--- src/rtl/spi_pkg.sv ---
// Shared definitions for the SPI slave engine: state encoding and SPI mode decode.
package spi_pkg;

   typedef enum logic [1:0] {
      IDLE = 2'd0,
      CMD  = 2'd1,
      DATA = 2'd2,
      WAIT = 2'd3
   } state_e;

   // Index of the read/write flag inside the command word.
   function automatic int cmd_bit(input int word_w);
      return word_w - 1;
   endfunction

   function automatic logic cpol(input int mode);
      return mode[1];
   endfunction

   function automatic logic cpha(input int mode);
      return mode[0];
   endfunction

endpackage

--- src/rtl/spi_edge_sync.sv ---
// Multi-flop synchroniser for an asynchronous pin, followed by rise/fall detection
// on the synchronised level.
module spi_edge_sync #(
   parameter int   STAGES    = 2,
   parameter logic RESET_VAL = 1'b0
) (
   input  logic clk,
   input  logic srst,
   input  logic din,
   output logic level,
   output logic rise,
   output logic fall
);

   logic [STAGES-1:0] chain_q, chain_d;
   logic              prev_q, prev_d;

   always_comb begin
      chain_d = {chain_q[STAGES-2:0], din};
      prev_d  = chain_q[STAGES-1];
   end

   always_ff @(posedge clk) begin
      if (srst) begin
         chain_q <= {STAGES{RESET_VAL}};
         prev_q  <= RESET_VAL;
      end else begin
         chain_q <= chain_d;
         prev_q  <= prev_d;
      end
   end

   assign level = chain_q[STAGES-1];
   assign rise  = level & ~prev_q;
   assign fall  = ~level & prev_q;

endmodule

--- src/rtl/spi_slave_fsm.sv ---
// SPI slave transaction engine: command word (R/W flag + start address) followed by
// auto-incrementing data words written to, or read from, the PWM register file.
module spi_slave_fsm #(
   parameter int WORD_W      = 8,
   parameter int ADDR_W      = 4,
   parameter int NUM_REGS    = 16,
   parameter int SPI_MODE    = 0,
   parameter int SYNC_STAGES = 2
) (
   input  logic              CLK,
   input  logic              RST,
   input  logic              SCK,
   input  logic              _CS,
   input  logic              MOSI,
   output logic              MISO,
   output logic              MISO_OE,
   output logic              WR_EN,
   output logic [ADDR_W-1:0] WR_ADDR,
   output logic [WORD_W-1:0] WR_DATA,
   output logic [ADDR_W-1:0] RD_ADDR,
   input  logic [WORD_W-1:0] RD_DATA,
   output logic              BUSY,
   output logic              ERR,
   output logic [1:0]        State
);
   import spi_pkg::*;

   localparam logic CPOL_L  = cpol(SPI_MODE);
   localparam logic CPHA_L  = cpha(SPI_MODE);
   localparam int   CNT_W   = $clog2(WORD_W);
   localparam int   CMD_BIT = cmd_bit(WORD_W);

   logic sck_lvl, sck_rise, sck_fall;
   logic cs_lvl, cs_rise, cs_fall;
   logic [SYNC_STAGES-1:0] mosi_sync_q, mosi_sync_d;
   logic mosi_s;

   spi_edge_sync #(.STAGES(SYNC_STAGES), .RESET_VAL(CPOL_L)) u_sck_sync (
      .clk(CLK), .srst(RST), .din(SCK),
      .level(sck_lvl), .rise(sck_rise), .fall(sck_fall)
   );

   spi_edge_sync #(.STAGES(SYNC_STAGES), .RESET_VAL(1'b1)) u_cs_sync (
      .clk(CLK), .srst(RST), .din(_CS),
      .level(cs_lvl), .rise(cs_rise), .fall(cs_fall)
   );

   assign mosi_sync_d = {mosi_sync_q[SYNC_STAGES-2:0], MOSI};
   assign mosi_s      = mosi_sync_q[SYNC_STAGES-1];

   state_e            state_q, state_d;
   logic [CNT_W-1:0]  bit_cnt_q, bit_cnt_d;
   logic [WORD_W-2:0] in_shift_q, in_shift_d;
   logic [WORD_W-1:0] out_shift_q, out_shift_d;
   logic [ADDR_W-1:0] addr_q, addr_d;
   logic [ADDR_W-1:0] wr_addr_q, wr_addr_d;
   logic [WORD_W-1:0] wr_data_q, wr_data_d;
   logic              write_mode_q, write_mode_d;
   logic              wr_en_q, wr_en_d;
   logic              err_q, err_d;

   logic              sck_edge, lead_edge, trail_edge, sample_edge, shift_edge;
   logic              word_done;
   logic [WORD_W-1:0] word_in;

   function automatic logic [ADDR_W-1:0] wrap_addr(input int unsigned a);
      return ADDR_W'(a % NUM_REGS);
   endfunction

   function automatic logic [ADDR_W-1:0] next_addr(input logic [ADDR_W-1:0] a);
      return (a == ADDR_W'(NUM_REGS - 1)) ? '0 : a + ADDR_W'(1);
   endfunction

   // Leading edge moves SCK away from its idle (CPOL) level.
   always_comb begin
      sck_edge    = sck_rise | sck_fall;
      lead_edge   = sck_edge & (sck_lvl ^ CPOL_L);
      trail_edge  = sck_edge & ~(sck_lvl ^ CPOL_L);
      sample_edge = CPHA_L ? trail_edge : lead_edge;
      shift_edge  = CPHA_L ? lead_edge : trail_edge;
   end

   always_comb begin
      state_d      = state_q;
      bit_cnt_d    = bit_cnt_q;
      in_shift_d   = in_shift_q;
      out_shift_d  = out_shift_q;
      addr_d       = addr_q;
      wr_addr_d    = wr_addr_q;
      wr_data_d    = wr_data_q;
      write_mode_d = write_mode_q;
      wr_en_d      = 1'b0;
      err_d        = 1'b0;
      word_done    = 1'b0;
      word_in      = {in_shift_q, mosi_s};

      case (state_q)
         IDLE: begin
            if (cs_fall) begin
               state_d     = CMD;
               bit_cnt_d   = '0;
               out_shift_d = RD_DATA;
            end
         end
         CMD, DATA: begin
            if (sample_edge) begin
               in_shift_d = word_in[WORD_W-2:0];
               if (bit_cnt_q == CNT_W'(WORD_W - 1)) begin
                  word_done = 1'b1;
                  bit_cnt_d = '0;
                  state_d   = WAIT;
                  if (state_q == CMD) begin
                     write_mode_d = word_in[CMD_BIT];
                     addr_d       = wrap_addr(32'(word_in[ADDR_W-1:0]));
                  end else begin
                     if (write_mode_q) begin
                        wr_en_d   = 1'b1;
                        wr_addr_d = addr_q;
                        wr_data_d = word_in;
                     end
                     addr_d = next_addr(addr_q);
                  end
               end else begin
                  bit_cnt_d = bit_cnt_q + CNT_W'(1);
               end
            // The first bit of each word is already on MISO from the (re)load, so
            // the shift edge before any sample in a word is skipped.
            end else if (shift_edge && bit_cnt_q != '0) begin
               out_shift_d = {out_shift_q[WORD_W-2:0], 1'b0};
            end
         end
         WAIT: begin
            out_shift_d = RD_DATA;
            state_d     = DATA;
         end
         default: state_d = IDLE;
      endcase

      // Deselect wins over everything except a word completing on the same cycle.
      if (state_q != IDLE && cs_rise) begin
         state_d   = IDLE;
         bit_cnt_d = '0;
         err_d     = (bit_cnt_q != '0) && !word_done;
      end
   end

   always_ff @(posedge CLK) begin
      if (RST) begin
         mosi_sync_q  <= '0;
         state_q      <= IDLE;
         bit_cnt_q    <= '0;
         in_shift_q   <= '0;
         out_shift_q  <= '0;
         addr_q       <= '0;
         wr_addr_q    <= '0;
         wr_data_q    <= '0;
         write_mode_q <= 1'b0;
         wr_en_q      <= 1'b0;
         err_q        <= 1'b0;
      end else begin
         mosi_sync_q  <= mosi_sync_d;
         state_q      <= state_d;
         bit_cnt_q    <= bit_cnt_d;
         in_shift_q   <= in_shift_d;
         out_shift_q  <= out_shift_d;
         addr_q       <= addr_d;
         wr_addr_q    <= wr_addr_d;
         wr_data_q    <= wr_data_d;
         write_mode_q <= write_mode_d;
         wr_en_q      <= wr_en_d;
         err_q        <= err_d;
      end
   end

   assign MISO    = out_shift_q[WORD_W-1];
   assign MISO_OE = (state_q != IDLE) && !cs_lvl;
   assign WR_EN   = wr_en_q;
   assign WR_ADDR = wr_addr_q;
   assign WR_DATA = wr_data_q;
   assign RD_ADDR = addr_q;
   assign BUSY    = (state_q != IDLE);
   assign ERR     = err_q;
   assign State   = state_q;

endmodule

--- config.mk ---
export PLATFORM = ihp-sg13g2
export DESIGN_NAME = spi_slave_fsm
export DESIGN_NICKNAME = d
export VERILOG_FILES = /design/src/rtl/spi_pkg.sv /design/src/rtl/spi_edge_sync.sv /design/src/rtl/spi_slave_fsm.sv
export SDC_FILE = /design/constraint.sdc
export NUM_CORES = 1
export LEC_CHECK = 0
export ABC_AREA = 1
export BUFFER_PORTS_ARGS = -buffer_cell sg13g2_buf_2
export CORE_MARGIN = 18
export CORE_UTILIZATION = 55
export DETAILED_ROUTE_END_ITERATION = 8
export GPL_ROUTABILITY_DRIVEN = 0
export PLACE_DENSITY = 0.79
export SLEW_MARGIN = 15
export SYNTH_ARGS = -nofsm -noshare
export SYNTH_HDL_FRONTEND = slang
export SYNTH_SLANG_ARGS = --single-unit
--- constraint.sdc ---
create_clock -name CLK -period 1.53 [get_ports CLK]
set_input_delay 0.306 -clock CLK [delete_from_list [all_inputs] [get_ports CLK]]
set_output_delay 0.306 -clock CLK [all_outputs]
set_load 0.005 [all_outputs]
==> results of run 1 <==
-- worst min path at each step --
stage	start	end	slack, ns	cells after the start
2_1_floorplan	mosi_sync_q[0]	mosi_sync_q[1]	0.25	1
3_3_place_gp	u_sck_sync.chain_q[0]	u_sck_sync.chain_q[1]	0.25	1
3_5_place_dp	u_sck_sync.chain_q[0]	u_sck_sync.chain_q[1]	0.25	1
4_1_cts	SCK	u_sck_sync.chain_q[0]	0.22	2
5_1_grt	SCK	u_sck_sync.chain_q[0]	0.21	2
6_report	SCK	u_sck_sync.chain_q[0]	0.23	2
-- stage by stage --
step | std cells | hold WS [ns] | utilization [%] | worst slack, ns | area [µm²]
after global placement | 341 | 0.2483 | 66.14 | 0.3380 | 4647
after global routing | 351 | 0.2132 | 68.08 | 0.07594 | 4783
final | 351 | 0.2333 | 68.08 | 0.2686 | 4783
after detailed placement | 341 | 0.2500 | 66.14 | 0.2828 | 4647
after floorplan | 303 | 0.2464 | - | 0.5014 | 4315
after CTS | 351 | 0.2229 | 68.08 | 0.2620 | 4783
-- layer usage --
metal,wire length (µm),part of all wire (%),vias up,GRT usage [%]
Metal4,65,1.1,0,0
Metal5,0,0,-,0
Metal1,-,-,987,-
Metal3,2595,43,16,9.259
Metal2,3421,56,715,15.65
-- logic make-up after synthesis --
kind of cell    synth area share [%]
buf+inv                        5.561
compound gates                 8.569
other cells                   0.1823
simple gates                   27.12
flops                          57.84
xor+xnor                      0.7293
-- layout make-up --
class	instances	area share [%]
Clock buffer	9	2.731
Clock inverter	1	0.1138
Inverter	28	3.263
Tie cell	47	7.132
Timing Repair Buffer	46	8.308
Multi-Input combinational cell	173	30.31
Sequential cell	47	48.14
-- worst register-to-register path: stages, from the launching register on --
cell	delay (ns)
dfrbpq_1	0.21
nand2_1	0.10
nor2_1	0.11
nand2_1	0.16
nor2b_2	0.16
inv_1	0.12
buf_1	0.16
nor2_1	0.08
nor3_1	0.04
-- cells in the final DEF (no fill, tap or decap) --
cell type	instances
nand2b_1	3
nand2_1	46
nand2_2	1
nor2_2	1
nand3_1	5
dfrbpq_1	47
nand3b_1	2
a21oi_1	23
xnor2_1	2
o21ai_1	13
nor3_1	14
tiehi	47
and3_1	1
nor4_1	1
nor2b_1	14
nor2b_2	2
nor2_1	43
buf_2	35
nand4_1	1
buf_4	9
inv_1	27
inv_2	2
a21oi_2	1
buf_1	11
-- cell usage after synthesis, types with 2 or more instances --
master,n,share of area (%)
buf_1,4,0.73
nand2_1,46,8.4
nor3_1,14,3.2
xnor2_1,2,0.73
nor2b_2,2,0.64
nor2b_1,14,3.2
dfrbpq_1,47,58
nor2_1,43,7.8
nand3b_1,2,0.64
inv_2,2,0.36
nand3_1,5,1.1
inv_1,26,3.6
o21ai_1,13,3.0
a21oi_1,23,5.2
nand2b_1,3,0.68
buf_2,4,0.91
-- state kept, by name, indices dropped and copies added (netlist names) --
signal              cells
WR_DATA                 8
out_shift_q             8
in_shift_q              7
RD_ADDR                 4
WR_ADDR                 4
bit_cnt_q               3
State                   2
mosi_sync_q             2
u_cs_sync.chain_q       2
u_sck_sync.chain_q      2
ERR                     1
WR_EN                   1
u_cs_sync.prev_q        1
u_sck_sync.prev_q       1
write_mode_q            1
-- power by group --
group | internal [W] | switching [W]
Clock | 0.000218 | 0.000246
Sequential | 0.00171 | 0.0000134
Combinational | 0.0000726 | 0.000117
Total | 0.00200 | 0.000377
==> results.rst, run 1 <==
.. list-table::
   :header-rows: 1

   * - Metric
     - Value
   * - Run status
     - finished, final reports clean
   * - Total stage count of the critical path
     - 8
   * - Pins over their fanout limit
     - 0
   * - Mean cell area of the mapped netlist
     - 15.49 µm²
   * - Mapped cell area
     - 3981 µm²
   * - Number of instances resized during post-cts repair
     - 0
   * - Number of nets at the end of the flow
     - 365
   * - Number of DRC markers in iteration 0
     - 117
   * - Tightest slew margin relative to the limit
     - 88.98%
   * - CTS Root Cell
     - buf_4
   * - Vias in the first global route
     - 1779
   * - Overall power of the completed layout
     - 0.002381 W
   * - Row count
     - 22
   * - Arrival time reported for the critical path endpoint
     - 1.36 ns
   * - Share of cells above drive strength 1
     - 14.53%
   * - Count of pins over their slew limit
     - 0
   * - Die area
     - 14660 µm²
   * - Combined area of the multi-input logic cells
     - 1450 µm²
   * - Final Hold Fails
     - 0
   * - Post-Synthesis Cells
     - 257
   * - Longest Clk Path Bufs
     - 2
   * - HPWL after detailed placement
     - 4.817 mm
   * - Series of cell instances along the critical path
     - nand2_1, nor2_1, nand2_1, nor2b_2, inv_1, buf_1, nor2_1, nor3_1
   * - Length of the first detailed-routing pass in iterations
     - 4
   * - Wire length of the first global-routing pass
     - 9.972 mm
   * - Remaining Overflow, GRT
     - 0
   * - RSZ-0062 raised after global routing
     - no
   * - Number of inserted diodes
     - 0
   * - Routed wire length per instance
     - 17.33 µm
   * - Setup-failing EPs final
     - 0
   * - Beginning of the critical path
     - bit_cnt_q[0]
   * - Number of flip-flops and latches in the synthesized netlist
     - 47
   * - Critical path capture point type
     - register
   * - Horizontal die dimension
     - 121.1 µm
   * - Synth Flop Type
     - dfrbpq_1
   * - Buffers added on ports
     - 35
   * - Delay contributed by the slowest stage of the critical path
     - 0.21 ns
   * - Ports
     - 36
   * - Fin Clk Skew
     - 0.003327 ns
   * - H-tree depth reported by CTS
     - 3
   * - Sequential fraction of the synthesis area
     - 57.84%
   * - Top cell family by delay on the critical path
     - simple AND/OR/NAND/NOR gates
   * - TritonCTS clock tree
     - built
   * - Crit-path max FO
     - 8
   * - Drt total wl
     - 6.082 mm
   * - Fin crit share
     - 82.45%
   * - Upper clock frequency limit
     - 792.7 MHz
   * - Largest net degree at the start of global routing
     - 9
   * - Hold Buf Count CTS
     - 0
   * - Clk Latency, worst-skew pair
     - 0.22 ns
   * - Capturing element of the worst setup path
     - WR_DATA[3]
   * - CTS sink count
     - 47
   * - MaxCap Viol Count
     - 0
   * - Via count
     - 1718
   * - Count of fill cells added during filler insertion
     - 356
   * - Routed vias/inst
     - 4.895
   * - Total Routing Usage GR
     - 6.039%
   * - Critical-path cell with the highest stage delay
     - dfrbpq_1
   * - Critical setup path kind
     - reg -> reg
   * - Period minus WS final
     - 1.261 ns
   * - Tap cells
     - 0
   * - Number of buffers inserted during clock tree synthesis
     - 9
   * - Post-route DRC violation count
     - 0
   * - R2R Setup Slk
     - 0.27 ns
   * - Count of yosys warnings during synthesis
     - 1
   * - Area added between synthesis and finish
     - 20.15%
   * - Number of antenna violations at the first check in global routing
     - 0
   * - Standard cell core area
     - 7025 µm²
   * - Clock input transition at the sequential cells of the worst setup and hold paths
     - 0.04 ns
   * - Peak ir drop on the vdd network
     - 0.004745 V
   * - Length in cells of the worst reg-to-reg path
     - 8
   * - RR Startpoint
     - bit_cnt_q[0]
   * - Critical Path RT
     - 1.63 ns
   * - Starting density of the core
     - 56.66%
   * - Worst Tran Pin Value
     - 0.2763 ns
   * - Final sum of negative setup slack
     - 0 ns
   * - Leakage power
     - 158.9 nW
   * - Number of distinct standard cells referenced by the synthesized netlist
     - 23
   * - Reg-to-reg critical path endpoint
     - WR_DATA[3]
   * - Worst hold-check path type
     - in -> reg
   * - Count of buffering cells on the critical path with inverters included
     - 2
   * - Overall die height
     - 121.1 µm
   * - Setup Buffers After CTS
     - 0
   * - Antenna violation net count after detailed routing
     - 0
   * - Area of all sequential standard cells
     - 2302 µm²
   * - CP Launch Type
     - register
   * - Power density of the placed cells
     - 497.9 nW/µm²
No activity file was read; power rests on OpenSTA's default activity.
==> inputs of run 2 (changes only) <==
==> constraint.sdc (replaced) <==
create_clock -name CLK -period 1.2 [get_ports CLK]
set_input_delay 0.24 -clock CLK [delete_from_list [all_inputs] [get_ports CLK]]
set_output_delay 0.24 -clock CLK [all_outputs]
set_load 0.005 [all_outputs]
==> run 2 against run 1 <==
- sequential share of layout area shrank 0.54 points
- critical endpoint is now WR_ADDR[0]
- final area grew 1.1%
- global-route usage grew 0.39 points
- utilization grew 0.77 points
- final cell count grew 1.7%
- die area is the same
- via count grew 3.5%
- total power grew 28%
- non-clock buffer count grew 6
- clock power grew 30%
- critical path type unchanged
- wire length grew 3.5%
- largest power group unchanged
- register-to-register slack lost 0.13 ns
==> results.rst, run 2 (synthesis gave the netlist of run 1 again) <==
.. list-table::
   :header-rows: 1

   * - Metric
     - Value
   * - Remaining Overflow, GRT
     - 0 (unchanged)
   * - Longest Clk Path Bufs
     - 2 (unchanged)
   * - Share of cells above drive strength 1
     - 15.41% (+0.88 points)
   * - MaxCap Viol Count
     - 0 (unchanged)
   * - Clk Latency, worst-skew pair
     - 0.23 ns (about the same)
   * - Run status
     - finished, final reports clean
   * - H-tree depth reported by CTS
     - 3 (unchanged)
   * - Critical Path RT
     - 1.29 ns (-0.34 ns)
   * - Delay contributed by the slowest stage of the critical path
     - 0.21 ns (about the same)
   * - Number of inserted diodes
     - 0 (unchanged)
   * - Fin crit share
     - 88.68% (+6.2 points)
   * - Routed vias/inst
     - 4.980 (+1.8%)
   * - Pre-CTS worst setup slack
     - 0.08033 ns (-0.2025 ns)
   * - Area of all sequential standard cells
     - 2302 µm² (unchanged)
   * - Area added between synthesis and finish
     - 21.51%
   * - Number of antenna violations at the first check in global routing
     - 0 (unchanged)
   * - Pins over their fanout limit
     - 0 (unchanged)
   * - Combined area of the multi-input logic cells
     - 1457 µm² (+0.50%)
   * - Fin cells
     - 357 (+1.7%)
   * - Number of buffers inserted during clock tree synthesis
     - 9 (unchanged)
   * - Leakage power
     - 153.5 nW (-3.4%)
   * - Count of pins over their slew limit
     - 0 (unchanged)
   * - Buffers added on ports
     - 35 (unchanged)
   * - Final Hold Fails
     - 0 (unchanged)
   * - CTS sink count
     - 47 (unchanged)
   * - Wire length of the first global-routing pass
     - 10.31 mm (+3.4%)
   * - Arrival time reported for the critical path endpoint
     - 1.16 ns (-0.20 ns)
   * - Number of DRC markers in iteration 0
     - 89 (-24%)
   * - Peak ir drop on the vdd network
     - 0.01022 V (+120%)
   * - Placed instance count
     - 345 (+1.2%)
   * - Vias in the first global route
     - 1795 (+0.90%)
   * - TritonCTS clock tree
     - built
   * - Starting density of the core
     - 56.66% (unchanged)
   * - Critical path capture point type
     - register
   * - Count of buffering cells on the critical path with inverters included
     - 1 (-1)
   * - Number of nets at the end of the flow
     - 371 (+1.6%)
   * - RSZ-0062 raised after global routing
     - no
   * - Total Routing Usage GR
     - 6.430% (+0.39 points)
   * - Post-route DRC violation count
     - 0 (unchanged)
   * - CP Launch Type
     - register
   * - Worst Tran Pin Value
     - 0.1904 ns (-0.08581 ns)
   * - Crit-path max FO
     - 6 (-2)
   * - Setup-failing EPs final
     - 0 (unchanged)
   * - Row count
     - 22 (unchanged)
   * - Top cell family by delay on the critical path
     - simple AND/OR/NAND/NOR gates
   * - Critical-path cell with the highest stage delay
     - dfrbpq_1
   * - Antenna violation net count after detailed routing
     - 0 (unchanged)
   * - Largest net degree at the start of global routing
     - 9 (unchanged)
   * - Tap cells
     - 0 (unchanged)
   * - Critical setup path kind
     - reg -> reg
   * - Overall die height
     - 121.1 µm (unchanged)
   * - Series of cell instances along the critical path
     - nand2_1, nor2_2, nand2_2, nor2b_2, buf_1, nor2_1, nor3_1
   * - Fin Clk Skew
     - 0.005962 ns (+0.002635 ns)
   * - Via count
     - 1778 (+3.5%)
   * - Standard cell core area
     - 7025 µm² (unchanged)
   * - HPWL after detailed placement
     - 4.970 mm (+3.2%)
   * - Hold Buf Count CTS
     - 0 (unchanged)
   * - Tightest slew margin relative to the limit
     - 92.40% (+3.4 points)
   * - Worst hold-check path type
     - in -> reg
   * - Ports
     - 36 (unchanged)
   * - Worst setup margin
     - 0.1359 ns (-0.1327 ns)
   * - CTS Root Cell
     - buf_4
   * - Horizontal die dimension
     - 121.1 µm (unchanged)
   * - Min Hold Slack
     - 0.1582 ns (-0.07508 ns)
   * - Die area
     - 14660 µm² (unchanged)
   * - Length of the first detailed-routing pass in iterations
     - 4 (unchanged)
   * - Power density of the placed cells
     - 631.2 nW/µm² (+27%)
   * - Period minus WS final
     - 1.064 ns (-0.1973 ns)
   * - Routed wire length per instance
     - 17.62 µm (+1.7%)
   * - Final sum of negative setup slack
     - 0 ns (unchanged)
   * - Count of fill cells added during filler insertion
     - 367 (+3.1%)
   * - Upper clock frequency limit
     - 939.7 MHz (+19%)
   * - Top library cells by usage in the layout, fill and taps aside
     - 47 x dfrbpq_1, 47 x tiehi, 45 x nand2_1
   * - Drt total wl
     - 6.292 mm (+3.5%)
   * - Post-DP Area
     - 4678 µm² (+0.66%)
   * - Final instance area
     - 4837 µm² (+1.1%)
   * - Clock input transition at the sequential cells of the worst setup and hold paths
     - 0.04 ns (about the same)
-- run 2: cell count changes in the layout (fill, tap and decap cells not counted), sizes merged --
cell,delta
buf,+6
-- run 2: worst paths after layout --
check | start | endpoint | slack, ns | cells after the start
hold reg to reg | u_sck_sync.chain_q[0] | u_sck_sync.chain_q[1] | 0.26 | 1
setup reg to reg | bit_cnt_q[0] | WR_ADDR[0] | 0.14 | 7
hold / removal | SCK | u_sck_sync.chain_q[0] | 0.16 | 2
setup / recovery | bit_cnt_q[0] | WR_ADDR[0] | 0.14 | 7
-- run 2: metal layers --
layer | track usage (%) | wire (µm) | vias up
Metal5 | 0 | 10 | -
Metal1 | - | - | 1003
Metal2 | 17.28 | 3552 | 736
Metal3 | 9.384 | 2553 | 37
Metal4 | 0 | 175 | 2
-- run 2: stage by stage --
| step | utilization [%] | total power (W) |
|---|---|---|
| after detailed placement | 66.58 | 0.002475 |
| after global routing | 68.85 | 0.003173 |
| final | 68.85 | 0.003053 |
| after CTS | 68.52 | 0.003073 |
| after global placement | 66.58 | 0.002468 |
| after floorplan | - | 0.002400 |
-- run 2: cell type report --
class | instances | share of cell area [%]
Clock inverter | 1 | 0.1125
Tie cell | 47 | 7.052
Inverter | 28 | 3.226
Multi-Input combinational cell | 173 | 30.12
Sequential cell | 47 | 47.60
Clock buffer | 9 | 2.701
Timing Repair Buffer | 52 | 9.190
-- run 2: worst reg2reg max path, stage delays in order (launching register included) --
cell and delay [ns]:
dfrbpq_1 0.21, nand2_1 0.12, nor2_2 0.10, nand2_2 0.09, nor2b_2 0.09, buf_1 0.15, nor2_1 0.06, nor3_1 0.11
-- run 2: timing repair --
action / CTS / global route
setup buffers: 0 / 2
endpoints found under the setup margin: 0 / 20
gates resized for setup: 0 / 3
-- run 2: where the power goes --
| part | switching (W) | total (W) | internal (W) |
|---|---|---|---|
| clock | 0.000323 | 0.000601 | 0.000278 |
| sequential | 0.0000172 | 0.00220 | 0.00218 |
| combinational | 0.000152 | 0.000250 | 0.0000988 |
| total | 0.000492 | 0.00305 | 0.00256 |
==> inputs of run 3 (changes only) <==
--- a/config.mk
+++ b/config.mk
@@ -8,10 +8,11 @@
 export ABC_AREA = 1
 export BUFFER_PORTS_ARGS = -buffer_cell sg13g2_buf_2
 export CORE_MARGIN = 18
-export CORE_UTILIZATION = 55
+export CORE_UTILIZATION = 52
+export CTS_BUF_LIST = sg13g2_buf_8
 export DETAILED_ROUTE_END_ITERATION = 8
 export GPL_ROUTABILITY_DRIVEN = 0
-export PLACE_DENSITY = 0.79
+export PLACE_DENSITY = 0.78
 export SLEW_MARGIN = 15
 export SYNTH_ARGS = -nofsm -noshare
 export SYNTH_HDL_FRONTEND = slang
==> constraint.sdc (replaced) <==
create_clock -name CLK -period 0.88 [get_ports CLK]
set_input_delay 0.044 -clock CLK [delete_from_list [all_inputs] [get_ports CLK]]
set_output_delay 0.044 -clock CLK [all_outputs]
set_load 0.005 [all_outputs]
==> run 3 against run 2 <==
- the flow now finishes with violations (negative setup slack)
- setup slack worse by 0.25 ns
- global-route usage is 0.28 points higher
- critical path depth is 1 higher
- non-clock buffer count is 40 higher
- largest cell class unchanged
- largest power group unchanged
==> results.rst, run 3 (synthesis gave the netlist of run 1 again) <==
.. list-table::
   :header-rows: 1

   * - Metric
     - Value
   * - Run status
     - complete, but fails checks
   * - Failing checks
     - negative setup slack
   * - Clk Latency, worst-skew pair
     - 0.17 ns (-0.06 ns)
   * - Critical path capture point type
     - register
   * - Number of inserted diodes
     - 0 (unchanged)
   * - Buffers added on ports
     - 35 (unchanged)
   * - Net switching power of the design
     - 0.0008022 W (+63%)
   * - Critical setup path kind
     - reg -> reg
   * - Portion of total power attributed to sequential cells
     - 63.4% (-8.7 points)
   * - Routed vias/inst
     - 4.878 (-2.1%)
   * - Power share of the combinational group
     - 9.3% (+1.1 points)
   * - Top library cells by usage in the layout, fill and taps aside
     - 47 x tiehi, 45 x dfrbpq_1, 44 x buf_2
   * - Number of nets at the end of the flow
     - 411 (+11%)
   * - Fraction of power spent switching nets
     - 16.86% (+0.76 points)
   * - Count of pins over their slew limit
     - 0 (unchanged)
   * - Number of DRC markers in iteration 0
     - 138 (+55%)
   * - Worst setup margin
     - -0.1174 ns (-0.2533 ns)
   * - MaxCap Viol Count
     - 0 (unchanged)
   * - Worst hold-check path type
     - in -> reg
   * - Setup-failing EPs final
     - 37 (+37)
   * - Crit-path max FO
     - 4 (-2)
   * - Fin crit share
     - 113.3% (+25 points)
   * - Largest net degree at the start of global routing
     - 9 (unchanged)
   * - CTS sink count
     - 47 (unchanged)
   * - Global route hottest layer
     - Metal2
   * - Capturing element of the worst setup path
     - WR_ADDR[0]
   * - Min Hold Slack
     - 0.02517 ns (-0.1331 ns)
   * - Tap cells
     - 0 (unchanged)
   * - Series of cell instances along the critical path
     - nand2_2, nor2_2, nand2_2, nor2b_2, inv_2, buf_8, nor2_2, nor3_2
   * - Die area
     - 15250 µm² (+4.0%)
   * - Worst hold stages
     - 2 (unchanged)
   * - Area added between synthesis and finish
     - 40.29%
   * - Beginning of the critical path
     - bit_cnt_q[1]
   * - Arrival time reported for the critical path endpoint
     - 1.05 ns (-0.11 ns)
   * - Leakage power
     - 134.0 nW (-13%)
   * - Count of buffering cells on the critical path with inverters included
     - 2 (+1)
   * - Critical Path RT
     - 0.93 ns (-0.36 ns)
   * - Wire length of the first global-routing pass
     - 11.66 mm (+13%)
   * - Standard cell core area
     - 7225 µm² (+2.8%)
   * - Worst Tran Pin Value
     - 0.1652 ns (-0.02525 ns)
   * - Length of the first detailed-routing pass in iterations
     - 4 (unchanged)
   * - Final sum of negative setup slack
     - -2.482 ns (-2.482 ns)
   * - Hold Buf Count CTS
     - 0 (unchanged)
   * - Pins over their fanout limit
     - 0 (unchanged)
   * - Final Hold Fails
     - 0 (unchanged)
   * - Power density of the placed cells
     - 852.1 nW/µm² (+35%)
   * - Fin Clk Skew
     - 0.003855 ns (-0.002107 ns)
   * - Antenna violation net count after detailed routing
     - 0 (unchanged)
   * - RSZ-0062 raised after global routing
     - yes
   * - Overall die height
     - 123.5 µm (+2.0%)
   * - Number of buffers inserted during clock tree synthesis
     - 9 (unchanged)
   * - Period minus WS final
     - 0.9974 ns (-0.06671 ns)
   * - Total Routing Usage GR
     - 6.710% (+0.28 points)
   * - Starting density of the core
     - 55.10% (-1.6 points)
   * - Number of antenna violations at the first check in global routing
     - 0 (unchanged)
   * - Ports
     - 36 (unchanged)
   * - TritonCTS clock tree
     - built
   * - Drt total wl
     - 7.341 mm (+17%)
   * - Metal2 GRT Util
     - 18.43% (+1.1 points)
   * - CTS Root Cell
     - buf_8
   * - Share of cells above drive strength 1
     - 29.10% (+14 points)
   * - Clock network fraction of design power
     - 27.4% (+7.7 points)
   * - HPWL after detailed placement
     - 5.269 mm (+6.0%)
   * - Post-route DRC violation count
     - 0 (unchanged)
   * - Util after Layout
     - 77.30% (+8.4 points)
   * - Reg-to-reg critical path endpoint
     - WR_ADDR[0]
   * - Routed wire length per instance
     - 18.26 µm (+3.6%)
   * - Delay contributed by the slowest stage of the critical path
     - 0.21 ns (about the same)
   * - R2R Setup Slk
     - -0.12 ns (-0.25 ns)
   * - Commonest non-fill, non-tap cell in the layout
     - tiehi
   * - Row count
     - 22 (unchanged)
   * - Horizontal die dimension
     - 123.5 µm (+2.0%)
   * - CP Launch Type
     - register
   * - Upper clock frequency limit
     - 1003 MHz (+6.7%)
   * - Pre-CTS worst setup slack
     - -0.1042 ns (-0.1846 ns)
   * - Via count
     - 1961 (+10%)
   * - Vias in the first global route
     - 2002 (+12%)
   * - Tightest slew margin relative to the limit
     - 93.41% (+1.0 points)
   * - Pint
     - 0.003956 W (+54%)
   * - Remaining Overflow, GRT
     - 0 (unchanged)
   * - Top cell family by delay on the critical path
     - simple AND/OR/NAND/NOR gates
   * - RR Startpoint
     - bit_cnt_q[1]
   * - H-tree depth reported by CTS
     - 3 (unchanged)
   * - Total stage count of the critical path
     - 8 (+1)
   * - Longest Clk Path Bufs
     - 2 (unchanged)
   * - Count of fill cells added during filler insertion
     - 334 (-9.0%)
   * - Peak ir drop on the vdd network
     - 0.009622 V (-5.8%)
   * - Length in cells of the worst reg-to-reg path
     - 8 (+1)
   * - Global routing usage on Metal3
     - 9.385% (about the same)
   * - Clock input transition at the sequential cells of the worst setup and hold paths
     - 0.03 ns (about the same)
   * - Metal4 Usage GRT
     - 0.2129% (+0.21 points)
   * - Critical-path cell with the highest stage delay
     - dfrbpq_1
run 3: cell count changes in the layout (fill, tap and decap cells not counted), moves of 14 or more:
cell,before,now
buf_8,0,17
nor2_2,2,17
nand2_1,45,31
nand2_2,2,16
nor2_1,42,27
buf_1,15,40
run 3: power by group through the flow:
stage | logic [W] | registers [W] | clock network [W]
floorplan | 0.000243 | 0.00304 | 0
global route | 0.000496 | 0.00302 | 0.00143
finish | 0.000441 | 0.00302 | 0.00130
global placement | 0.000376 | 0.00304 | 0
CTS | 0.000409 | 0.00301 | 0.00134
detailed placement | 0.000385 | 0.00304 | 0
run 3: area by class of cell:
| type | count | area, µm² | area share (%) |
|---|---|---|---|
| Clock buffer | 9 | 212.3 | 3.801 |
| Clock inverter | 6 | 32.66 | 0.5848 |
| Inverter | 28 | 176.0 | 3.151 |
| Multi-Input combinational cell | 173 | 1638 | 29.34 |
| Sequential cell | 47 | 2306 | 41.29 |
| Tie cell | 47 | 341.1 | 6.108 |
| Timing Repair Buffer | 92 | 878.2 | 15.72 |
run 3: worst register-to-register path, delay by kind of cell (launching register included):
kind          cells  stage delay (ns)
simple gates      6             0.51
flops             1             0.21
buf+inv           2             0.17
run 3: per-layer routing:
layer   wire, µm  up-vias
Metal2      4233      803
Metal1         -     1094
Metal5         0        -
Metal3      2752       64
Metal4       355        0
run 3: worst min path at each step:
stage / start / end / slack [ns]
floorplan: RST / WR_EN / 0.10
global placement: SCK / u_sck_sync.chain_q[0] / 0.20
finish: MOSI / mosi_sync_q[0] / 0.03
CTS: MOSI / mosi_sync_q[0] / 0.02
detailed placement: MOSI / mosi_sync_q[0] / 0.20
global route: MOSI / mosi_sync_q[0] / 0.008
run 3: per-stage QoR:
stage / area (µm²) / total power, W / instances
floorplan: 4378 / 0.003279 / 303
global placement: 5006 / 0.003413 / 380
detailed placement: 5006 / 0.003425 / 380
CTS: 5403 / 0.004763 / 398
global route: 5585 / 0.004943 / 402
finish: 5585 / 0.004759 / 402
run 3: repair_timing:
item,in CTS,in global routing
pin swaps,6,9
setup endpoints to repair,35,39
gates resized for setup,22,30
setup buffers,3,5
